[config.mk]
export PLATFORM = ihp-sg13g2
export DESIGN_NAME = pcie_pio_dma_ctrl_flat
export DESIGN_NICKNAME = d
export VERILOG_FILES = /design/src/rtl/pcie_pio_dma_ctrl_if.sv /design/src/rtl/pcie_pio_dma_ctrl.sv /design/src/flat_wrapper.sv
export SDC_FILE = /design/constraint.sdc
export NUM_CORES = 2
export LEC_CHECK = 0
export BUFFER_PORTS_ARGS = -buffer_cell sg13g2_buf_1
export CORE_ASPECT_RATIO = 0.7
export CORE_MARGIN = 25
export CORE_UTILIZATION = 50
export DETAILED_ROUTE_END_ITERATION = 8
export GPL_TIMING_DRIVEN = 0
export HOLD_SLACK_MARGIN = 0.1
export PLACE_DENSITY = 0.71
export SYNTH_ARGS = -nofsm -noshare
export SYNTH_HDL_FRONTEND = slang
export SYNTH_SLANG_ARGS = --single-unit
[constraint.sdc]
create_clock -name clock -period 1.9 [get_ports clock]
set_input_delay 0.19 -clock clock [delete_from_list [all_inputs] [get_ports clock]]
set_output_delay 0.19 -clock clock [all_outputs]
set_load 0.01 [all_outputs]
[src/rtl/pcie_pio_dma_ctrl_if.sv]
// Bus bundle between pcie_pio_dma_ctrl (master) and the pcie_rx/pcie_tx/core side (slave).
interface pcie_pio_dma_ctrl_if;
    logic        write_valid;
    logic        read_valid;
    logic        completion_valid;
    logic [63:0] rx_data;
    logic [12:0] rx_address;
    logic [23:0] rx_rid_tag;

    logic        read_completion_valid;
    logic [23:0] read_completion_rid_tag;
    logic [3:0]  read_completion_lower_addr;
    logic [63:0] read_completion_data;
    logic        read_completion_ready;

    logic        write_request_valid;
    logic [63:0] write_request_address;
    logic [63:0] write_request_data;
    logic        write_request_ready;

    logic        read_request_valid;
    logic [63:0] read_request_address;
    logic [7:0]  read_request_tag;
    logic        read_request_ready;

    logic        cfg_interrupt;
    logic [7:0]  cfg_interrupt_di;
    logic        cfg_interrupt_rdy;

    modport master (
        input  write_valid, read_valid, completion_valid, rx_data, rx_address, rx_rid_tag,
        input  read_completion_ready, write_request_ready, read_request_ready, cfg_interrupt_rdy,
        output read_completion_valid, read_completion_rid_tag, read_completion_lower_addr,
        output read_completion_data, write_request_valid, write_request_address,
        output write_request_data, read_request_valid, read_request_address, read_request_tag,
        output cfg_interrupt, cfg_interrupt_di
    );

    modport slave (
        output write_valid, read_valid, completion_valid, rx_data, rx_address, rx_rid_tag,
        output read_completion_ready, write_request_ready, read_request_ready, cfg_interrupt_rdy,
        input  read_completion_valid, read_completion_rid_tag, read_completion_lower_addr,
        input  read_completion_data, write_request_valid, write_request_address,
        input  write_request_data, read_request_valid, read_request_address, read_request_tag,
        input  cfg_interrupt, cfg_interrupt_di
    );
endinterface

[src/rtl/pcie_pio_dma_ctrl.sv]
// PIO register file, read-completion queue and round-robin DMA/MSI request generator
// sitting between pcie_rx and pcie_tx.
module pcie_pio_dma_ctrl #(
    parameter int NCH   = 4,
    parameter int CNT_W = 16,
    parameter int LED_W = 4
) (
    input  logic                clock,
    input  logic                reset,
    pcie_pio_dma_ctrl_if.master bus,
    output logic [LED_W-1:0]    led
);
    localparam int              CH_W    = (NCH > 1) ? $clog2(NCH) : 1;
    localparam logic [NCH-1:0]  CH_ONE  = NCH'(1'b1);
    localparam logic [CH_W-1:0] CH_LAST = CH_W'(NCH - 1);

    typedef struct packed {
        logic [63:0] data;
        logic [23:0] rid;
        logic [3:0]  low;
    } cpl_t;

    // Returns {found, channel}: first pending channel at or after ptr, wrapping.
    function automatic logic [CH_W:0] rr_pick(input logic [NCH-1:0] pend, input logic [CH_W-1:0] ptr);
        logic [CH_W:0]   pick;
        logic [CH_W-1:0] idx;
        int              sum;
        pick = {(CH_W + 1){1'b0}};
        for (int i = NCH - 1; i >= 0; i--) begin
            sum = int'(ptr) + i;
            idx = (sum >= NCH) ? CH_W'(sum - NCH) : CH_W'(sum);
            if (pend[idx]) pick = {1'b1, idx};
        end
        return pick;
    endfunction

    function automatic logic [CH_W-1:0] rr_next(input logic [CH_W-1:0] c);
        return (c == CH_LAST) ? {CH_W{1'b0}} : c + CH_W'(1);
    endfunction

    logic [63:0]      scratch_r;
    logic [CNT_W-1:0] cpld_cnt_r, wr_cnt_r, rd_cnt_r;
    logic             overflow_r;
    logic [LED_W-1:0] led_r;
    logic [63:0]      ch_wr_addr_r [NCH];
    logic [63:0]      ch_rd_addr_r [NCH];
    logic [63:0]      ch_wr_data_r [NCH];
    logic [NCH-1:0]   wr_pend_r, rd_pend_r, irq_pend_r;

    logic             wr_req_valid_r, rd_req_valid_r, irq_valid_r;
    logic [63:0]      wr_req_addr_r, wr_req_data_r, rd_req_addr_r;
    logic [CH_W-1:0]  wr_gnt_r, rd_gnt_r, irq_gnt_r;
    logic [CH_W-1:0]  wr_ptr_r, rd_ptr_r, irq_ptr_r;

    logic             stg_valid_r, head_valid_r, tail_valid_r;
    cpl_t             stg_r, head_r, tail_r;

    logic             ch_hit_s, glb_wr_s;
    logic [CH_W-1:0]  ch_idx_s;
    logic [1:0]       ch_off_s;
    logic [NCH-1:0]   ch_sel_s;
    logic [NCH-1:0]   wr_set_s, rd_set_s, irq_set_s, wr_clr_s, rd_clr_s, irq_clr_s;
    logic [CH_W:0]    wr_pick_s, rd_pick_s, irq_pick_s;
    logic [63:0]      status_s, rd_mux_s;
    logic             pop_s, full_s, accept_s, ovf_set_s;

    // Channel window sits at QW 0x40 + 4*c; everything below 0x40 is the global page.
    assign ch_hit_s  = (bus.rx_address[12:5] == 8'd2) && (32'(bus.rx_address[4:2]) < NCH);
    assign ch_idx_s  = bus.rx_address[2 +: CH_W];
    assign ch_off_s  = bus.rx_address[1:0];
    assign ch_sel_s  = CH_ONE << ch_idx_s;
    assign glb_wr_s  = bus.write_valid && !ch_hit_s;

    assign wr_set_s  = (bus.write_valid && ch_hit_s && ch_off_s == 2'd0) ? ch_sel_s : {NCH{1'b0}};
    assign rd_set_s  = (bus.write_valid && ch_hit_s && ch_off_s == 2'd1) ? ch_sel_s : {NCH{1'b0}};
    assign irq_set_s = (bus.write_valid && ch_hit_s && ch_off_s == 2'd2) ? ch_sel_s : {NCH{1'b0}};
    assign wr_clr_s  = (wr_req_valid_r && bus.write_request_ready) ? (CH_ONE << wr_gnt_r) : {NCH{1'b0}};
    assign rd_clr_s  = (rd_req_valid_r && bus.read_request_ready) ? (CH_ONE << rd_gnt_r) : {NCH{1'b0}};
    assign irq_clr_s = (irq_valid_r && bus.cfg_interrupt_rdy) ? (CH_ONE << irq_gnt_r) : {NCH{1'b0}};

    assign wr_pick_s  = rr_pick(wr_pend_r, wr_ptr_r);
    assign rd_pick_s  = rr_pick(rd_pend_r, rd_ptr_r);
    assign irq_pick_s = rr_pick(irq_pend_r, irq_ptr_r);

    assign pop_s     = head_valid_r && bus.read_completion_ready;
    assign full_s    = head_valid_r && tail_valid_r;
    assign accept_s  = stg_valid_r && (!full_s || pop_s);
    assign ovf_set_s = stg_valid_r && full_s && !pop_s;

    // Status word: overflow at bit 63, pending vectors packed upward from bit 0.
    always_comb begin
        status_s                = 64'd0;
        status_s[63]            = overflow_r;
        status_s[0 +: NCH]      = wr_pend_r;
        status_s[NCH +: NCH]    = rd_pend_r;
        status_s[2*NCH +: NCH]  = irq_pend_r;
    end

    // Read data mux; unmapped addresses echo the address above a DEADBEEF marker.
    always_comb begin
        rd_mux_s = {19'd0, bus.rx_address, 32'hDEADBEEF};
        if (ch_hit_s) begin
            case (ch_off_s)
                2'd0:    rd_mux_s = ch_wr_addr_r[ch_idx_s];
                2'd1:    rd_mux_s = ch_rd_addr_r[ch_idx_s];
                2'd2:    rd_mux_s = {63'd0, irq_pend_r[ch_idx_s]};
                default: rd_mux_s = ch_wr_data_r[ch_idx_s];
            endcase
        end else begin
            case (bus.rx_address)
                13'd0:   rd_mux_s = scratch_r;
                13'd1:   rd_mux_s = 64'(cpld_cnt_r);
                13'd2:   rd_mux_s = 64'(wr_cnt_r);
                13'd3:   rd_mux_s = 64'(rd_cnt_r);
                13'd4:   rd_mux_s = status_s;
                13'd5:   rd_mux_s = 64'(led_r);
                default: rd_mux_s = {19'd0, bus.rx_address, 32'hDEADBEEF};
            endcase
        end
    end

    // Register file, traffic counters, pending bits and the sticky overflow flag.
    always_ff @(posedge clock) begin
        if (reset) begin
            scratch_r  <= 64'd0;
            cpld_cnt_r <= {CNT_W{1'b0}};
            wr_cnt_r   <= {CNT_W{1'b0}};
            rd_cnt_r   <= {CNT_W{1'b0}};
            overflow_r <= 1'b0;
            led_r      <= {LED_W{1'b0}};
            wr_pend_r  <= {NCH{1'b0}};
            rd_pend_r  <= {NCH{1'b0}};
            irq_pend_r <= {NCH{1'b0}};
            for (int c = 0; c < NCH; c++) begin
                ch_wr_addr_r[c] <= 64'd0;
                ch_rd_addr_r[c] <= 64'd0;
                ch_wr_data_r[c] <= 64'd0;
            end
        end else begin
            cpld_cnt_r <= cpld_cnt_r + CNT_W'(bus.completion_valid);
            wr_cnt_r   <= wr_cnt_r + CNT_W'(bus.write_valid);
            rd_cnt_r   <= rd_cnt_r + CNT_W'(bus.read_valid);
            // Set after clear: a re-arm landing with the grant's handshake stays pending.
            wr_pend_r  <= (wr_pend_r & ~wr_clr_s) | wr_set_s;
            rd_pend_r  <= (rd_pend_r & ~rd_clr_s) | rd_set_s;
            irq_pend_r <= (irq_pend_r & ~irq_clr_s) | irq_set_s;
            if (bus.write_valid && ch_hit_s) begin
                case (ch_off_s)
                    2'd0:    ch_wr_addr_r[ch_idx_s] <= bus.rx_data;
                    2'd1:    ch_rd_addr_r[ch_idx_s] <= bus.rx_data;
                    2'd3:    ch_wr_data_r[ch_idx_s] <= bus.rx_data;
                    default: ;
                endcase
            end
            if (glb_wr_s && bus.rx_address == 13'd0) begin
                scratch_r <= bus.rx_data;
            end else if (bus.completion_valid) begin
                scratch_r <= bus.rx_data;
            end
            if (glb_wr_s && bus.rx_address == 13'd5) begin
                led_r <= bus.rx_data[LED_W-1:0];
            end
            if (ovf_set_s) begin
                overflow_r <= 1'b1;
            end else if (glb_wr_s && bus.rx_address == 13'd4 && bus.rx_data[63]) begin
                overflow_r <= 1'b0;
            end
        end
    end

    // Read pipeline stage plus two-entry completion queue (head drives the outputs).
    always_ff @(posedge clock) begin
        if (reset) begin
            stg_valid_r  <= 1'b0;
            stg_r        <= '{64'd0, 24'd0, 4'd0};
            head_valid_r <= 1'b0;
            head_r       <= '{64'd0, 24'd0, 4'd0};
            tail_valid_r <= 1'b0;
            tail_r       <= '{64'd0, 24'd0, 4'd0};
        end else begin
            stg_valid_r <= bus.read_valid;
            stg_r       <= '{rd_mux_s, bus.rx_rid_tag, bus.rx_address[3:0]};
            if (pop_s) begin
                if (tail_valid_r) begin
                    head_r       <= tail_r;
                    tail_valid_r <= accept_s;
                    if (accept_s) tail_r <= stg_r;
                end else begin
                    head_valid_r <= accept_s;
                    if (accept_s) head_r <= stg_r;
                end
            end else if (accept_s) begin
                if (!head_valid_r) begin
                    head_valid_r <= 1'b1;
                    head_r       <= stg_r;
                end else begin
                    tail_valid_r <= 1'b1;
                    tail_r       <= stg_r;
                end
            end
        end
    end

    // Write-request arbiter: outputs are snapshots taken at grant time.
    always_ff @(posedge clock) begin
        if (reset) begin
            wr_req_valid_r <= 1'b0;
            wr_req_addr_r  <= 64'd0;
            wr_req_data_r  <= 64'd0;
            wr_gnt_r       <= {CH_W{1'b0}};
            wr_ptr_r       <= {CH_W{1'b0}};
        end else if (wr_req_valid_r) begin
            if (bus.write_request_ready) begin
                wr_req_valid_r <= 1'b0;
                wr_ptr_r       <= rr_next(wr_gnt_r);
            end
        end else if (wr_pick_s[CH_W]) begin
            wr_req_valid_r <= 1'b1;
            wr_gnt_r       <= wr_pick_s[CH_W-1:0];
            wr_req_addr_r  <= ch_wr_addr_r[wr_pick_s[CH_W-1:0]];
            wr_req_data_r  <= ch_wr_data_r[wr_pick_s[CH_W-1:0]];
        end
    end

    // Read-request arbiter; the tag is the granted channel.
    always_ff @(posedge clock) begin
        if (reset) begin
            rd_req_valid_r <= 1'b0;
            rd_req_addr_r  <= 64'd0;
            rd_gnt_r       <= {CH_W{1'b0}};
            rd_ptr_r       <= {CH_W{1'b0}};
        end else if (rd_req_valid_r) begin
            if (bus.read_request_ready) begin
                rd_req_valid_r <= 1'b0;
                rd_ptr_r       <= rr_next(rd_gnt_r);
            end
        end else if (rd_pick_s[CH_W]) begin
            rd_req_valid_r <= 1'b1;
            rd_gnt_r       <= rd_pick_s[CH_W-1:0];
            rd_req_addr_r  <= ch_rd_addr_r[rd_pick_s[CH_W-1:0]];
        end
    end

    // MSI arbiter; vector is the granted channel.
    always_ff @(posedge clock) begin
        if (reset) begin
            irq_valid_r <= 1'b0;
            irq_gnt_r   <= {CH_W{1'b0}};
            irq_ptr_r   <= {CH_W{1'b0}};
        end else if (irq_valid_r) begin
            if (bus.cfg_interrupt_rdy) begin
                irq_valid_r <= 1'b0;
                irq_ptr_r   <= rr_next(irq_gnt_r);
            end
        end else if (irq_pick_s[CH_W]) begin
            irq_valid_r <= 1'b1;
            irq_gnt_r   <= irq_pick_s[CH_W-1:0];
        end
    end

    assign bus.read_completion_valid      = head_valid_r;
    assign bus.read_completion_rid_tag    = head_r.rid;
    assign bus.read_completion_lower_addr = head_r.low;
    assign bus.read_completion_data       = head_r.data;
    assign bus.write_request_valid        = wr_req_valid_r;
    assign bus.write_request_address      = wr_req_addr_r;
    assign bus.write_request_data         = wr_req_data_r;
    assign bus.read_request_valid         = rd_req_valid_r;
    assign bus.read_request_address       = rd_req_addr_r;
    assign bus.read_request_tag           = 8'(rd_gnt_r);
    assign bus.cfg_interrupt              = irq_valid_r;
    assign bus.cfg_interrupt_di           = 8'(irq_gnt_r);
    assign led                            = led_r;
endmodule
[src/flat_wrapper.sv]
// flat-port wrapper written by rule: the top's interface ports become plain ports
module pcie_pio_dma_ctrl_flat 
#(
    parameter int NCH   = 4,
    parameter int CNT_W = 16,
    parameter int LED_W = 4
)
  (clock, reset, led, bus_write_valid, bus_read_valid, bus_completion_valid, bus_rx_data, bus_rx_address, bus_rx_rid_tag, bus_read_completion_ready, bus_write_request_ready, bus_read_request_ready, bus_cfg_interrupt_rdy, bus_read_completion_valid, bus_read_completion_rid_tag, bus_read_completion_lower_addr, bus_read_completion_data, bus_write_request_valid, bus_write_request_address, bus_write_request_data, bus_read_request_valid, bus_read_request_address, bus_read_request_tag, bus_cfg_interrupt, bus_cfg_interrupt_di);
  pcie_pio_dma_ctrl_if bus_i ();
  input  logic clock;
  input  logic reset;
  output logic [LED_W-1:0] led;
  input wire logic [$bits(bus_i.write_valid)-1:0] bus_write_valid;
  input wire logic [$bits(bus_i.read_valid)-1:0] bus_read_valid;
  input wire logic [$bits(bus_i.completion_valid)-1:0] bus_completion_valid;
  input wire logic [$bits(bus_i.rx_data)-1:0] bus_rx_data;
  input wire logic [$bits(bus_i.rx_address)-1:0] bus_rx_address;
  input wire logic [$bits(bus_i.rx_rid_tag)-1:0] bus_rx_rid_tag;
  input wire logic [$bits(bus_i.read_completion_ready)-1:0] bus_read_completion_ready;
  input wire logic [$bits(bus_i.write_request_ready)-1:0] bus_write_request_ready;
  input wire logic [$bits(bus_i.read_request_ready)-1:0] bus_read_request_ready;
  input wire logic [$bits(bus_i.cfg_interrupt_rdy)-1:0] bus_cfg_interrupt_rdy;
  output wire logic [$bits(bus_i.read_completion_valid)-1:0] bus_read_completion_valid;
  output wire logic [$bits(bus_i.read_completion_rid_tag)-1:0] bus_read_completion_rid_tag;
  output wire logic [$bits(bus_i.read_completion_lower_addr)-1:0] bus_read_completion_lower_addr;
  output wire logic [$bits(bus_i.read_completion_data)-1:0] bus_read_completion_data;
  output wire logic [$bits(bus_i.write_request_valid)-1:0] bus_write_request_valid;
  output wire logic [$bits(bus_i.write_request_address)-1:0] bus_write_request_address;
  output wire logic [$bits(bus_i.write_request_data)-1:0] bus_write_request_data;
  output wire logic [$bits(bus_i.read_request_valid)-1:0] bus_read_request_valid;
  output wire logic [$bits(bus_i.read_request_address)-1:0] bus_read_request_address;
  output wire logic [$bits(bus_i.read_request_tag)-1:0] bus_read_request_tag;
  output wire logic [$bits(bus_i.cfg_interrupt)-1:0] bus_cfg_interrupt;
  output wire logic [$bits(bus_i.cfg_interrupt_di)-1:0] bus_cfg_interrupt_di;
  assign bus_i.write_valid = bus_write_valid;
  assign bus_i.read_valid = bus_read_valid;
  assign bus_i.completion_valid = bus_completion_valid;
  assign bus_i.rx_data = bus_rx_data;
  assign bus_i.rx_address = bus_rx_address;
  assign bus_i.rx_rid_tag = bus_rx_rid_tag;
  assign bus_i.read_completion_ready = bus_read_completion_ready;
  assign bus_i.write_request_ready = bus_write_request_ready;
  assign bus_i.read_request_ready = bus_read_request_ready;
  assign bus_i.cfg_interrupt_rdy = bus_cfg_interrupt_rdy;
  assign bus_read_completion_valid = bus_i.read_completion_valid;
  assign bus_read_completion_rid_tag = bus_i.read_completion_rid_tag;
  assign bus_read_completion_lower_addr = bus_i.read_completion_lower_addr;
  assign bus_read_completion_data = bus_i.read_completion_data;
  assign bus_write_request_valid = bus_i.write_request_valid;
  assign bus_write_request_address = bus_i.write_request_address;
  assign bus_write_request_data = bus_i.write_request_data;
  assign bus_read_request_valid = bus_i.read_request_valid;
  assign bus_read_request_address = bus_i.read_request_address;
  assign bus_read_request_tag = bus_i.read_request_tag;
  assign bus_cfg_interrupt = bus_i.cfg_interrupt;
  assign bus_cfg_interrupt_di = bus_i.cfg_interrupt_di;
  pcie_pio_dma_ctrl #(.NCH(NCH), .CNT_W(CNT_W), .LED_W(LED_W)) u_core (.clock(clock), .reset(reset), .bus(bus_i), .led(led));
endmodule
==> metrics.md <==
| Metric | Value |
|---|---|
| Fin Hold WS | 0.2139 ns |
| Post-Syn Area | 133000 um^2 |
| WL per Instance | 43.65 um |
| Area added between synthesis and finish | 24.05% |
| Total gr overflow | 0 |
| Syn Area/Cell | 17.75 um^2 |
| Residual DRC | 0 |
| Nets@finish | 10400 |
| Fmax | 0.4783 GHz |
| Critical path class | in -> reg |
| CTS tree | built |
| First-pass GRT wire length | 611700 um |
| Unrepaired setup endpoints after global routing | true |
| Critical Path Max Stage Delay | 0.43 ns |
| Post-layout minimum cycle time | 2.091 ns |
| Flops & latches, synth | 1383 |
| Die width | 666.5 um |
| Core area | 263100 um^2 |
| Die ar. | 320900 um^2 |
| Chip height | 481.5 um |
| CP required | 2.09 ns |
| Clock Sinks | 1383 |
| Cells after DPL | 9932 |
| Fin. Hold Viols | 0 |
| First-pass DRT Iterations | 5 |
| FP Rows | 113 |
| Tap Cells | 0 |
| FF/Latch Area | 67760 um^2 |
| Ys Warns | 1 |
| Maxcap violations | 0 |
| Initial antenna violation count | 4 |
| CP max stage cell | a221oi_1 |
| DRT iter0 DRCs | 7319 |
| Drt total wl | 449900 um |
| Startpoint Class | input port |
| CTS clk-pin slew, worst paths | 0.02 ns |
| CP arrival | 2.28 ns |
| # port buffers | 332 |
| Failing checks | max-fanout violations, negative setup slack |
| Slew HR | 0.7616 |
| Vias per inst | 6.739 |
| Measured slew at the worst slew-check pin | 0.5978 ns |
| Tot GR Track Use | 0.1738 |
| H-tree levels | 5 |
| CP top delay family | buffers and inverters |
| Post-route ant nets | 0 |
| Critical path's most frequent cell | buf_4 |
| Share of layout cells above drive strength 1 | 0.1097 |
| Filler instances | 12900 |
| Num CTS Buffers | 222 |
| Max VDD drop | 21270 uV |
| Final Max Slew Viols | 0 |
| Largest net degree at the start of global routing | 17 |
| Final cell count without fillers | 10310 |
| Final HPWL DP | 366300 um |
| P_leak | 7197 nW |
| Tcrit/Tclk final | 1.100 |
| GPL Wtd Cong | 0.6030 |
| Critical Path Sink Type | flop |
| Worst Path Max Fanout | 8 |
| Max-fanout violation count | 2 |
| Clk root buf | buf_16 |
| Pwr per Cell Area | 428.2 nW/um^2 |
| Crit-path cells | buf_4 -> buf_2 -> buf_4 -> buf_4 -> buf_1 -> buf_2 -> mux4_1 -> a221oi_1 -> a221oi_1 |
| Initial core utilization | 0.5057 |
| Status | finished with violations |
| Pre-CTS WS | -1.812 ns |
| Seq/Total Area, Yosys | 0.5094 |
| Multi-input gate area | 52380 um^2 |
| Final Skew | 0.02349 ns |
| Number of buffers and inverters on the critical path | 6 |
| Synth Instances | 7494 |
| Min-delay worst type | in -> reg |
| Post-layout utilization of the core | 0.6273 |
| Setup violators final | 320 |
| Clk buf depth | 4 |
| Setup WS post-layout | -0.1906 ns |
| Post-synth cell types | 37 |
| Vias in the first global route | 67120 |
| I/O pin cnt | 418 |
| Total number of vias | 69460 |
| Worst skew pair latency | 0.46 ns |
stage by stage:
step / area [um^2] / setup TNS (ns) / total power [mW]
finish: 165000 / -16.27 / 70.66
global route: 165000 / -0.4076 / 71.64
CTS: 164200 / -0.007655 / 70.24
detailed placement: 150700 / -799.06 / 43.12
global placement: 145500 / -103.46 / 42.88
floorplan: 143100 / 0 / 42.04
layer usage:
layer | vias up | global-route usage | routed length (um) | part of all wire
Metal5 | - | 0.02357 | 18230 | 0.041
Metal4 | 589 | 0.03354 | 47330 | 0.11
Metal3 | 5019 | 0.2937 | 207400 | 0.46
Metal2 | 32150 | 0.3497 | 176900 | 0.39
Metal1 | 31710 | - | - | -
sequential cells by signal, indices dropped and copies added, names as in the netlist, 16 cells and up:
name and cells:
u_core.cpld_cnt_r 16, u_core.ch_rd_addr_r 256, u_core.bus.read_completion_rid_tag 24, u_core.bus.read_completion_data 64, u_core.stg_r 92, u_core.wr_cnt_r 16
u_core.ch_wr_addr_r 256, u_core.tail_r 92, u_core.bus.write_request_address 64, u_core.scratch_r 64, u_core.rd_cnt_r 16, u_core.bus.write_request_data 64
u_core.bus.read_request_address 64, u_core.ch_wr_data_r 256
placed cells by master (no fill, tap or decap), drive strengths merged:
cell type,n
and3,4
dlygate4sd3,110
nand2b,211
nor2,274
a21o,3
nand3,415
dfrbpq,1383
a22oi,569
nand3b,4
antennanp,7
or2,15
nand2,586
tielo,12
mux4,189
buf,2252
nand4,18
and4,8
nor3,125
nor4,26
and2,203
xnor2,25
inv,524
or4,5
nor2b,190
a21oi,464
or3,194
mux2,248
xor2,24
a221oi,233
tiehi,1383
o21ai,604
power breakdown:
group | internal (mW) | switching [mW] | total (mW)
Clock | 18.0 | 9.52 | 27.5
Sequential | 39.8 | 0.101 | 39.9
Combinational | 1.29 | 1.97 | 3.26
Total | 59.1 | 11.6 | 70.7
path summary, 6_finish.rpt:
kind / endpoint / slack, ns / startpoint / cells after the start
worst min-delay path: u_core.ch_rd_addr_r[0][63] / 0.21 / bus_rx_address[6] / 6
worst min register to register: u_core.stg_r[73] / 0.29 / u_core.scratch_r[45] / 2
worst max register to register: u_core.bus.write_request_address[33] / -0.03 / u_core.wr_pend_r[0] / 10
worst max-delay path: u_core.stg_r[28] / -0.19 / bus_rx_address[3] / 9
logic make-up (layout without fill, tap and decap cells):
| family | count (synthesis) | after routing | synth area share |
|---|---|---|---|
| AND/OR/NAND/NOR | 2278 | 2278 | 0.1541 |
| AO/OA/AOI/OAI | 1873 | 1873 | 0.1450 |
| buffers and inverters | 1472 | 2886 | 0.09803 |
| flip-flops | 1383 | 1383 | 0.5094 |
| multiplexers | 437 | 437 | 0.08798 |
| XOR/XNOR | 49 | 49 | 0.005348 |
| other | 2 | 1402 | 0.0001091 |
worst min-delay path: cells and delay by family:
family / cells / cell delay (ns)
compound gates: 1 / 0.06
simple gates: 3 / 0.18
buf+inv: 2 / 0.19
synthesized netlist by cell type:
library cell | n | area share
tiehi | 1 | 0.000055
nand4_1 | 18 | 0.0015
buf_8 | 68 | 0.012
nand3b_1 | 4 | 0.00038
nor3_1 | 122 | 0.0083
nor3_2 | 3 | 0.00037
dfrbpq_1 | 1383 | 0.51
o21ai_1 | 604 | 0.041
or3_1 | 194 | 0.019
nand2b_1 | 211 | 0.014
or4_1 | 5 | 0.00055
and4_1 | 8 | 0.00087
and3_1 | 4 | 0.00038
nand3_1 | 415 | 0.028
and2_1 | 203 | 0.014
mux4_1 | 189 | 0.054
buf_4 | 138 | 0.015
nor4_1 | 12 | 0.00098
a22oi_1 | 569 | 0.046
xor2_1 | 24 | 0.0026
nor4_2 | 14 | 0.0023
nand2_1 | 495 | 0.027
mux2_1 | 248 | 0.034
nand2_2 | 91 | 0.0074
tielo | 1 | 0.000055
buf_2 | 342 | 0.023
buf_1 | 386 | 0.021
a21oi_2 | 1 | 0.00011
nor2_1 | 274 | 0.015
a21o_1 | 3 | 0.00029
buf_16 | 15 | 0.0051
a221oi_1 | 233 | 0.025
xnor2_1 | 25 | 0.0027
inv_1 | 523 | 0.021
a21oi_1 | 463 | 0.032
nor2b_1 | 190 | 0.013
or2_1 | 15 | 0.0010
layout make-up:
class                           instances  share of cell area
Clock inverter                          1          0.00003299
Clock buffer                          235             0.06460
Antenna cell                            7           0.0002309
Buffer                                944             0.06428
Timing Repair Buffer                 1183             0.06418
Multi-Input combinational cell       4637              0.3174
Tie cell                             1395             0.06136
Sequential cell                      1383              0.4106
Inverter                              523             0.01725
timing repair:
action                                  4_1_cts  5_1_grt
endpoints found under the setup margin      811      402
setup buffers                                15       13
endpoints found under the hold margin       359        0
resized for setup                           231      149
pin swaps                                    31       41
hold buffers                                110        0
No activity file was read; power rests on OpenSTA's default activity.
